===== config.mk =====
export PLATFORM = asap7
export DESIGN_NAME = gerenciador_contexto
export DESIGN_NICKNAME = d
export VERILOG_FILES = /design/src/rtl/gerenciador_contexto.sv
export SDC_FILE = /design/constraint.sdc
export NUM_CORES = 1
export LEC_CHECK = 0
export BUFFER_PORTS_ARGS = -buffer_cell BUFx2_ASAP7_75t_R
export CAP_MARGIN = 20
export CORE_MARGIN = 1.5
export CORE_UTILIZATION = 33
export CORNER = TC
export DETAILED_ROUTE_END_ITERATION = 8
export PLACE_DENSITY = 0.53
export SLEW_MARGIN = 20
export SYNTH_ARGS = -nofsm -noshare
export SYNTH_HDL_FRONTEND = slang
export SYNTH_SLANG_ARGS = --single-unit
export TNS_END_PERCENT = 20

===== constraint.sdc =====
# times in ps, capacitances in fF
create_clock -name clock -period 840 [get_ports clock]
set_clock_uncertainty 15 [all_clocks]
set_input_delay 42 -clock clock [delete_from_list [all_inputs] [get_ports clock]]
set_output_delay 42 -clock clock [all_outputs]
set_load 1 [all_outputs]

===== src/rtl/gerenciador_contexto.sv =====
// Context-switch responder: saves the outgoing PC into a per-process table,
// restores the incoming process's PC (or its start address), stalls the CPU
// for the duration and issues a one-cycle PC load to fetch.
module gerenciador_contexto #(
    parameter int unsigned NUM_PROC  = 5,
    parameter int unsigned PC_WIDTH  = 32,
    parameter logic [31:0] PC_STRIDE = 32'd256
) (
    input  logic                clock,
    input  logic                reset,
    input  logic                troca_contexto,
    input  logic [31:0]         processo_atual,
    input  logic [PC_WIDTH-1:0] pc_processo_atual,
    output logic                cpu_parar,
    output logic                pc_carregar,
    output logic [PC_WIDTH-1:0] pc_novo,
    output logic [31:0]         processo_em_execucao,
    output logic                contexto_ack,
    output logic                erro_processo,
    output logic                pedido_perdido
);

    localparam int unsigned ID_W = (NUM_PROC > 1) ? $clog2(NUM_PROC) : 1;
    localparam int unsigned PROD_W = 64;

    localparam logic [1:0] OCIOSO  = 2'd0;
    localparam logic [1:0] SALVA   = 2'd1;
    localparam logic [1:0] CARREGA = 2'd2;
    localparam logic [1:0] RETOMA  = 2'd3;

    logic [1:0]          estado, estado_nxt;
    logic [31:0]         id_entrada, id_entrada_nxt;
    logic [PC_WIDTH-1:0] pc_saida, pc_saida_nxt;
    logic [ID_W-1:0]     id_corrente, id_corrente_nxt;
    logic [NUM_PROC-1:0] valido;
    logic [PC_WIDTH-1:0] tabela [NUM_PROC];

    logic                cpu_parar_nxt;
    logic                pc_carregar_nxt;
    logic                contexto_ack_nxt;
    logic [PC_WIDTH-1:0] pc_novo_nxt;
    logic [31:0]         processo_em_execucao_nxt;
    logic                erro_processo_nxt;
    logic                pedido_perdido_nxt;
    logic                tab_we;

    logic                id_fora_c;
    logic [ID_W-1:0]     id_idx_c;
    logic [PC_WIDTH-1:0] pc_inicial_c;

    // Incoming id decode and never-run start address (id * stride, truncated)
    always_comb begin
        id_fora_c    = (id_entrada >= 32'(NUM_PROC));
        id_idx_c     = id_entrada[ID_W-1:0];
        pc_inicial_c = PC_WIDTH'(PROD_W'(id_entrada) * PROD_W'(PC_STRIDE));
    end

    // State and registered outputs
    always_ff @(posedge clock or negedge reset) begin
        if (!reset) begin
            estado               <= OCIOSO;
            id_entrada           <= '0;
            pc_saida             <= '0;
            id_corrente          <= '0;
            cpu_parar            <= 1'b0;
            pc_carregar          <= 1'b0;
            contexto_ack         <= 1'b0;
            pc_novo              <= '0;
            processo_em_execucao <= '0;
            erro_processo        <= 1'b0;
            pedido_perdido       <= 1'b0;
        end else begin
            estado               <= estado_nxt;
            id_entrada           <= id_entrada_nxt;
            pc_saida             <= pc_saida_nxt;
            id_corrente          <= id_corrente_nxt;
            cpu_parar            <= cpu_parar_nxt;
            pc_carregar          <= pc_carregar_nxt;
            contexto_ack         <= contexto_ack_nxt;
            pc_novo              <= pc_novo_nxt;
            processo_em_execucao <= processo_em_execucao_nxt;
            erro_processo        <= erro_processo_nxt;
            pedido_perdido       <= pedido_perdido_nxt;
        end
    end

    // Next-state and next-output logic for the switch sequence
    always_comb begin
        estado_nxt               = estado;
        id_entrada_nxt           = id_entrada;
        pc_saida_nxt             = pc_saida;
        id_corrente_nxt          = id_corrente;
        cpu_parar_nxt            = cpu_parar;
        pc_carregar_nxt          = 1'b0;
        contexto_ack_nxt         = 1'b0;
        pc_novo_nxt              = pc_novo;
        processo_em_execucao_nxt = processo_em_execucao;
        erro_processo_nxt        = erro_processo;
        pedido_perdido_nxt       = pedido_perdido;
        tab_we                   = 1'b0;

        case (estado)
            OCIOSO: begin
                if (troca_contexto) begin
                    id_entrada_nxt = processo_atual;
                    pc_saida_nxt   = pc_processo_atual;
                    cpu_parar_nxt  = 1'b1;
                    estado_nxt     = SALVA;
                end
            end
            SALVA: begin
                tab_we     = 1'b1;
                estado_nxt = CARREGA;
            end
            CARREGA: begin
                if (id_fora_c) begin
                    // Unknown process: hand the CPU back to the outgoing one
                    erro_processo_nxt = 1'b1;
                    pc_novo_nxt       = pc_saida;
                end else begin
                    pc_novo_nxt              = valido[id_idx_c] ? tabela[id_idx_c] : pc_inicial_c;
                    id_corrente_nxt          = id_idx_c;
                    processo_em_execucao_nxt = id_entrada;
                end
                pc_carregar_nxt  = 1'b1;
                contexto_ack_nxt = 1'b1;
                estado_nxt       = RETOMA;
            end
            RETOMA: begin
                cpu_parar_nxt = 1'b0;
                estado_nxt    = OCIOSO;
            end
            default: begin
                estado_nxt = OCIOSO;
            end
        endcase

        // Requests are single-cycle pulses; one arriving mid-switch is dropped
        if (troca_contexto && (estado != OCIOSO)) begin
            pedido_perdido_nxt = 1'b1;
        end
    end

    // Context table valid bits, cleared on reset so every process restarts fresh
    always_ff @(posedge clock or negedge reset) begin
        if (!reset) begin
            valido <= '0;
        end else if (tab_we) begin
            valido[id_corrente] <= 1'b1;
        end
    end

    // Context table storage; contents are qualified by the valid bits
    always_ff @(posedge clock) begin
        if (tab_we) begin
            tabela[id_corrente] <= pc_saida;
        end
    end

endmodule

# Word-level counts from Yosys, hierarchy flattened
# Memories as Yosys holds them, arrays and structs flattened.
# Cells that the tools add are included.
# word_totals
regBits,142
latchBits,0
ramBits,160
romBits,0
word_cells,45
mem_count,1
# memory_table
name,words,width,read_ports,rd_ports_with_merged_regs,wr,line,rtl
tabela,5,32,1,0,1,36,logic [PC_WIDTH-1:0] tabela [NUM_PROC];
# op_classes
addsub,0
multipliers,0
n_div,0
n_lt_le_gt_ge,4
eq_ne,4
n_shift,0
mux,14
n_bitwise,2
reduce_logical,9
# op_table
op,count
two-way mux 32 bit,2
"greater-or-equal comparator 32 x 3 -> 1 bit, second input constant",1
"less-than comparator 3 x 4 -> 1 bit, second input constant",2
case mux 2 bit (4 select lines),1
AND reduction 2 bit,4
two-way mux 1 bit,7
bitwise OR 5 bit,1
"equality test 2 bit, second input constant",2
nonzero test 2 bit,2
binary-select mux 1 bit (select 3 bit),1
demux 1 bit (select 3 bit),1
"greater-or-equal comparator 3 x 1 -> 1 bit, second input constant",1
"equality test 2 x 1 -> 1 bit, second input constant",1
logical AND 1 bit,2
logical NOT 2 bit,1
two-way mux 2 bit,1
"!= test 2 bit, second input constant",1
case mux 1 bit (2 select lines),1
NOT 1 bit,1

# Logic depth before layout (Yosys ltp)
# Gate-level depths: netlist of the first run.
# depth
word_depth,5
ltp_mapped,9

# Least setup slack after synthesis of the first run
# Ideal clock, no wire load.
# synth_path
kind,register -> register
startpoint,register id_entrada[1]
endpoint,register pc_novo[11]
setup_time_ps,18.7
arrival_time_ps,289.2
slack_ps,517.1
path_stages_with_launch,9
path_cell_list,DFFASRHQNx1 AO21x1 AND5x1 AND3x1 AND3x1 BUFx6f OA21x2 BUFx6f AO21x2
# synth_via
elab_chain_len,4
# synth_rtl
element,line,rtl
start: declaration,32,"logic [31:0] id_entrada, id_entrada_nxt;"
start signal: assignment,74,id_entrada <= id_entrada_nxt;
branches (longest 3 deep; another with greater-or-equal comparator 32 x 3 -> 1 bit),--,
two-way mux 32 bit (*),116,if (id_fora_c) begin
end signal: assignment,80,pc_novo <= pc_novo_nxt;
end: declaration,16,"output logic [PC_WIDTH-1:0] pc_novo,"
# Mark *: on every way between the ends. The select of a mux whose other input is x is not followed.
# A chain may end at the register's enable or synchronous reset.

# Worst setup path in the final report of the first run
# layout_path
startpoint,register id_entrada[2]
endpoint,register pc_novo[19]
# Same word-level chain as after synthesis.

==> key figures, run 1 <==
Run status
  – Status: finished, violations left
  – Failing checks: negative hold slack

Floorplanning
  – Die H: ~27 um
  – Starting Density: about 33%
  – Core Box Area: 584 um^2
  – Num rows: 89
  – Die X: ~27 um
  – Die area: ~750 um^2
  – Number of top-level pins: between 100 and 150

Critical path
  – Top cell by count, worst path: AND3x1
  – Startpoint Class: flop
  – Worst path arrival time: ~570 ps
  – Worst r2r src: id_entrada[2]
  – Slowest stage delay, CP: 132 ps
  – Worst-path cell chain: AO21x1, AND5x1, AND3x1, AND3x1, OA21x2, AO21x2
  – CP required: between 800 and 900 ps
  – CP max stage cell: DFFASRHQNx1
  – CP Class: reg -> reg
  – Crit. Startpoint: id_entrada[2]
  – Crit Path Max Fanout: 25
  – Crit end category: flop

STA
  – Worst hold slack: -6.79 ps
  – Final WS setup: between 300 and 400 ps
  – Worst-Margin Slew: approximately 220 ps
  – Slew headroom: between 20% and 30%
  – RSZ-0062 raised after global routing: false
  – Max-slew violation count: 0
  – Setup tns final: 0 ps
  – Post-route minimum period: 519 ps
  – Final setup fails: 0
  – Final Cycle Share: between 60% and 70%
  – Maximum clock rate: approximately 1900 MHz
  – Final hold viol count: 5

Route
  – WL/cell: 2.23 um
  – DR vias/cell: approximately 6.7
  – Drt total wl: about 4.4 mm
  – DR WL M4: between 200 and 300 um
  – Iter 0 DRT Violations: 323
  – Antenna-violating nets left: 0
  – First-pass DRT Iterations: 4
  – Post-route DRC violation count: 0
  – M3 WL post-DR: 2.01 mm
  – M2 WL: around 2 mm
  – Top routing layer in use: M5
  – Via count: between 10000 and 15000

Clock tree
  – Clk buf depth: 3
  – CTS H-tree lvls: 1
  – # Post-CTS Setup Buffers: 0
  – CTS Sinks: approximately 300
  – Clock slew at reported path FFs: approximately 23 ps
  – Inserted Clock Buffers: 19
  – Root Driver: BUFx8
  – TritonCTS clock tree: done
  – Worst-Skew Late Latency: a little over 90 ps

Place
  – Routability cong.: ~0.54
  – Hpwl dp: around 2.7 mm
  – Port Buffers: 135
  – DP Worst Slack: about 330 ps

Power
  – Sw power: between 500 and 600 uW
  – Switching share of power: 35.3%
  – Peak VDD IR: between 0.002 and 0.0025 V
  – Combinational Power Share: between 30% and 40%
  – Seq pwr share: between 40% and 50%
  – Part of the power in the clock network: approximately 20%
  – Pwr dens: 7090 mW/mm^2
  – Pint: around 1.1 mW
  – Power Total: 1.64 mW
  – Cell leakage power: 192 nW

Synthesis
  – YS warnings: 1
  – FF+latch count, synth: ~300
  – Compound-Gate Fraction of Synth Area: between 20% and 30%
  – Simple-Gate Fraction of Synth Area: around 18%
  – Most frequent cell after synthesis: NAND2x1
  – Ys async rst share: between 40% and 50%
  – Combinational family with the most area after synthesis: compound AO/OA/AOI/OAI gates
  – Adder-cell area share of the yosys netlist: 0%
  – Proportion of netlist area held by the largest area contributor: about 27%
  – Netlist cell types: 28
  – XOR/XNOR share of the synthesized area: less than 1%
  – Commonest cells in the netlist: NAND2x1, DFFHQNx1, INVx1
  – Top cells by area, synth: DFFASRHQNx1, DFFHQNx1, NAND2x1
  – Mapped Area: 195 um^2
  – Syn avg cell area: 0.140 um^2
  – Register area share after synthesis: roughly half
  – Largest area contributor in the netlist: DFFASRHQNx1
  – Cells after Synth: 1392
  – Top_reg_cell synth: DFFHQNx1

Hold path
  – Worst Hold Class: in -> async

Global routing
  – Total track usage: between 7 and 8%
  – Vias in the first global route: around 12000
  – First-pass GRT wire length: 6.73 mm
  – GRT overflow: 0
  – Largest net degree at the start of global routing: 85

Layout
  – Fraction of layout cells with a size suffix above 1: ~37%
  – # fillers: about 2900
  – Nets@finish: around 1800
  – N_diodes: 0
  – Area Growth Syn to Fin: 18.6%

Flow run
  – Max cap viols: 0
[worst max-delay path: cells and delay by family (launching register included)]
kind,cells,cell delay (ps)
flip-flops,1,132
AO/OA/AOI/OAI,3,161
AND/OR/NAND/NOR,3,175
[final timing paths]
| kind | slack, ps | cells past startpoint | endpoint |
|---|---|---|---|
| min in group clock | 2 | 5 | id_entrada[6] |
| max in group asynchronous | 740 | 4 | processo_em_execucao[4] |
| min | -7 | 4 | pc_saida[15] |
| max | 321 | 6 | pc_novo[19] |
| max reg2reg | 321 | 6 | pc_novo[19] |
| min reg2reg | 37 | 1 | tabela[2][28] |
[layer usage]
metal / vias up / global-route usage [%]
M7: - / 0
M6: 0 / 0
M5: 0 / 0.962
M4: 81 / 1.63
M3: 537 / 13.7
M2: 7480 / 18.0
M1: 5134 / -
[power by group through the flow]
stage,sequential [mW],clock [mW],combinational (mW)
floorplan,0.607,0,0.566
global placement,0.680,0,0.573
detailed placement,0.680,0,0.575
CTS,0.670,0.341,0.641
global route,0.676,0.353,0.677
finish,0.667,0.336,0.640
[cell usage in the layout (no fill, tap or decap), types with 20 or more instances in the layout]
master / instances
BUFx2: 335
NAND2x1: 170
DFFHQNx1: 160
INVx1: 147
DFFASRHQNx1: 139
TIEHIx1: 139
AO21x1: 112
NOR2x1: 96
OA21x2: 96
AND2x2: 92
AOI21x1: 82
OA211x2: 64
OAI22x1: 30
OR3x1: 28
AO21x2: 20
[sequential cells by signal, indices dropped and copies added (netlist names)]
signal,count
tabela,160
id_entrada,32
pc_novo,32
pc_saida,32
processo_em_execucao,32
valido,5
estado,2
contexto_ack,1
cpu_parar,1
erro_processo,1
pedido_perdido,1
[stage by stage]
step | cells | instance area (um^2) | utilization (%) | hold WS [ps]
after floorplan | 1530 | 202 | - | 5.84
after global placement | 1736 | 209 | 35.8 | 36.8
after detailed placement | 1738 | 209 | 35.8 | 37.2
after CTS | 1970 | 232 | 39.7 | 1.95
after global routing | 1972 | 232 | 39.7 | 0.823
final | 1972 | 232 | 39.7 | -6.79
[kinds of logic after synthesis]
family | count (synthesis)
AO/OA/AOI/OAI | 412
AND/OR/NAND/NOR | 408
flip-flops | 299
buffers and inverters | 271
XOR/XNOR | 1
other | 1
[final cells by class]
cell class                 instances  area [um^2]  share of cell area, %
sequential                       299         99.3                   42.8
multi-input combinational        821         80.2                   34.6
timing repair buffer             355         26.7                   11.5
clock buffer                      28         7.25                   3.13
inverter                         147         6.44                   2.78
tie                              139         6.08                   2.62
tap                              178         5.19                   2.24
clock inverter                     5        0.612                  0.264
[what timing repair did]
item,in CTS,in global routing
hold endpoints to repair,129,0
hold buffers,199,0
endpoints found under the setup margin,0,0
No activity file was read; power rests on OpenSTA's default activity.
==> inputs of run 2 (changes only) <==
- PLACE_DENSITY: 0.53 -> 0.55
- clock period: 840 -> 450 ps (I/O delays scaled with it)
==> key figures, run 2 (synthesis gave the netlist of run 1 again) <==
STA
  – Worst-Margin Slew: 201 ps (-23.7 ps)
  – Post-route minimum period: 373 ps (-146 ps)
  – Final hold viol count: 0 (-5)
  – Worst hold slack: 4.74 ps (+11.5 ps)
  – Slew headroom: 37.2% (+7.4 points)
  – Final Cycle Share: 82.9% (+21 points)
  – Setup tns final: 0 ps (unchanged)
  – RSZ-0062 raised after global routing: false
  – Final setup fails: 0 (unchanged)
  – Maximum clock rate: 2680 MHz (+39%)
  – Max-slew violation count: 0 (unchanged)

Route
  – M3 WL post-DR: 2.11 mm (+4.6%)
  – First-pass DRT Iterations: 4 (unchanged)
  – WL/cell: 2.18 um (-2.2%)
  – Iter 0 DRT Violations: 280 (-13%)
  – Via count: 13400 (+1.5%)
  – DR vias/cell: 6.56 (-2.3%)
  – DR WL M4: 297 um (-0.67%)
  – Antenna-violating nets left: 0 (unchanged)
  – Drt total wl: 4.46 mm (+1.5%)
  – Post-route DRC violation count: 0 (unchanged)
  – M2 WL: 1.96 mm (-1.8%)

Global routing
  – Largest net degree at the start of global routing: 85 (unchanged)
  – First-pass GRT wire length: 6.94 mm (+3.1%)
  – GRT overflow: 0 (unchanged)
  – Vias in the first global route: 12800 (+4.1%)
  – Total track usage: 7.21% (+0.18 points)

Layout
  – Area Growth Syn to Fin: 21.4%
  – Nets@finish: 1925 (+4.1%)
  – Top reg by flops: tabela
  – Most common cell after layout, fill and taps aside: BUFx2
  – N_diodes: 0 (unchanged)
  – Final core utilization: 40.6% (+0.93 points)
  – Fraction of layout cells with a size suffix above 1: 39.6% (+2.6 points)
  – Largest register FFs: 160 (unchanged)
  – Most frequent cells in the layout: BUFx2, NAND2x1, DFFHQNx1

Hold path
  – Worst Hold Class: in -> reg

Floorplanning
  – Die X: 27.3 um (unchanged)
  – Number of top-level pins: 136 (unchanged)
  – Die area: 747 um^2 (unchanged)
  – Starting Density: 33.5% (unchanged)
  – Die H: 27.3 um (unchanged)
  – Core Box Area: 584 um^2 (unchanged)
  – Num rows: 89 (unchanged)

Clock tree
  – Clk buf depth: 3 (unchanged)
  – CTS H-tree lvls: 1 (unchanged)
  – # Post-CTS Setup Buffers: 0 (unchanged)
  – Inserted Clock Buffers: 18 (-1)
  – Clock slew at reported path FFs: 18 ps (-5 ps)
  – Worst-Skew Late Latency: 90 ps (-2 ps)
  – TritonCTS clock tree: done
  – Post_cts resized: 0
  – CTS Sinks: 299 (unchanged)
  – Root Driver: BUFx8
  – CTS Hold Bufs: 266 (+34%)

Flow run
  – Max cap viols: 0 (unchanged)

Power
  – Cell leakage power: 198 nW (+3.0%)
  – Power Total: 3.04 mW (+85%)
  – Peak VDD IR: 0.00458 V (+130%)
  – Pwr dens: 12800 mW/mm^2 (+81%)

Critical path
  – Worst path arrival time: 424 ps (-146 ps)
  – CP Class: reg -> reg
  – Crit end category: flop
  – CP required: 501 ps (-390 ps)
  – Startpoint Class: flop
  – Crit Path Max Fanout: 25 (unchanged)

Place
  – Hpwl dp: 2.73 mm (+1.2%)
  – Port Buffers: 135 (unchanged)
  – Routability cong.: 0.532 (-0.71%)

Run status
  – Status: finished, final reports clean
run 2: cell count changes in the layout (fill, tap and decap cells not counted), moves of 2 or more:
cell,change
BUFx8,-3
BUFx2,+67
BUFx6f,+4
INVx3,+2
BUFx4f,+2
BUFx3,+3
run 2: metal layers:
layer | vias to the layer above | track usage (%) | share of wire, %
M2 | 7512 | 17.7 | 44
M6 | 0 | 0 | 0.067
M4 | 84 | 1.53 | 6.7
M3 | 543 | 14.7 | 47
M7 | - | 0 | 0
M5 | 2 | 1.10 | 2.2
M1 | 5286 | - | -
run 2: power by group:
group	total [mW]	internal [mW]	leakage [nW]	switching [mW]
Sequential	1.24	1.01	57.6	0.228
Clock	0.589	0.304	10.5	0.285
Combinational	1.21	0.642	129	0.573
Total	3.04	1.96	198	1.09
run 2: critical path, cell delays in order (launching register included):
cell,delay [ps]
DFFASRHQNx1,94
AO21x1,29
AND5x1,43
AND3x1,26
AND3x1,32
OA21x2,63
AO21x2,35
run 2: final timing paths:
path                                  startpoint             end  slack [ps]  cells after the start
max                                id_entrada[1]     pc_novo[25]          77                      6
min                        pc_processo_atual[19]    pc_saida[19]           5                      6
max reg2reg                        id_entrada[1]     pc_novo[25]          77                      6
min reg2reg                        tabela[2][28]   tabela[2][28]          38                      1
max in group asynchronous                  reset  id_entrada[26]         313                      8
min in group asynchronous                  reset    pc_saida[14]          15                      6
run 2: stage by stage:
step           cell area (um^2)  cells  worst slack [ps]
6_report                    237   2048              77.0
4_1_cts                     237   2045              77.3
3_3_place_gp                210   1747              81.1
5_1_grt                     237   2048              64.0
3_5_place_dp                210   1747              80.9
2_1_floorplan               202   1530               127
run 2: layout make-up:
class | count | area (um^2)
well taps | 178 | 5.19
clock buffers | 25 | 6.44
repair buffers | 432 | 33.0
multi-input cells | 821 | 80.2
clock inverters | 7 | 0.569
tie cells | 139 | 6.08
fillers | 2889 | 347
flip-flops and latches | 299 | 99.3
inverters | 147 | 6.44
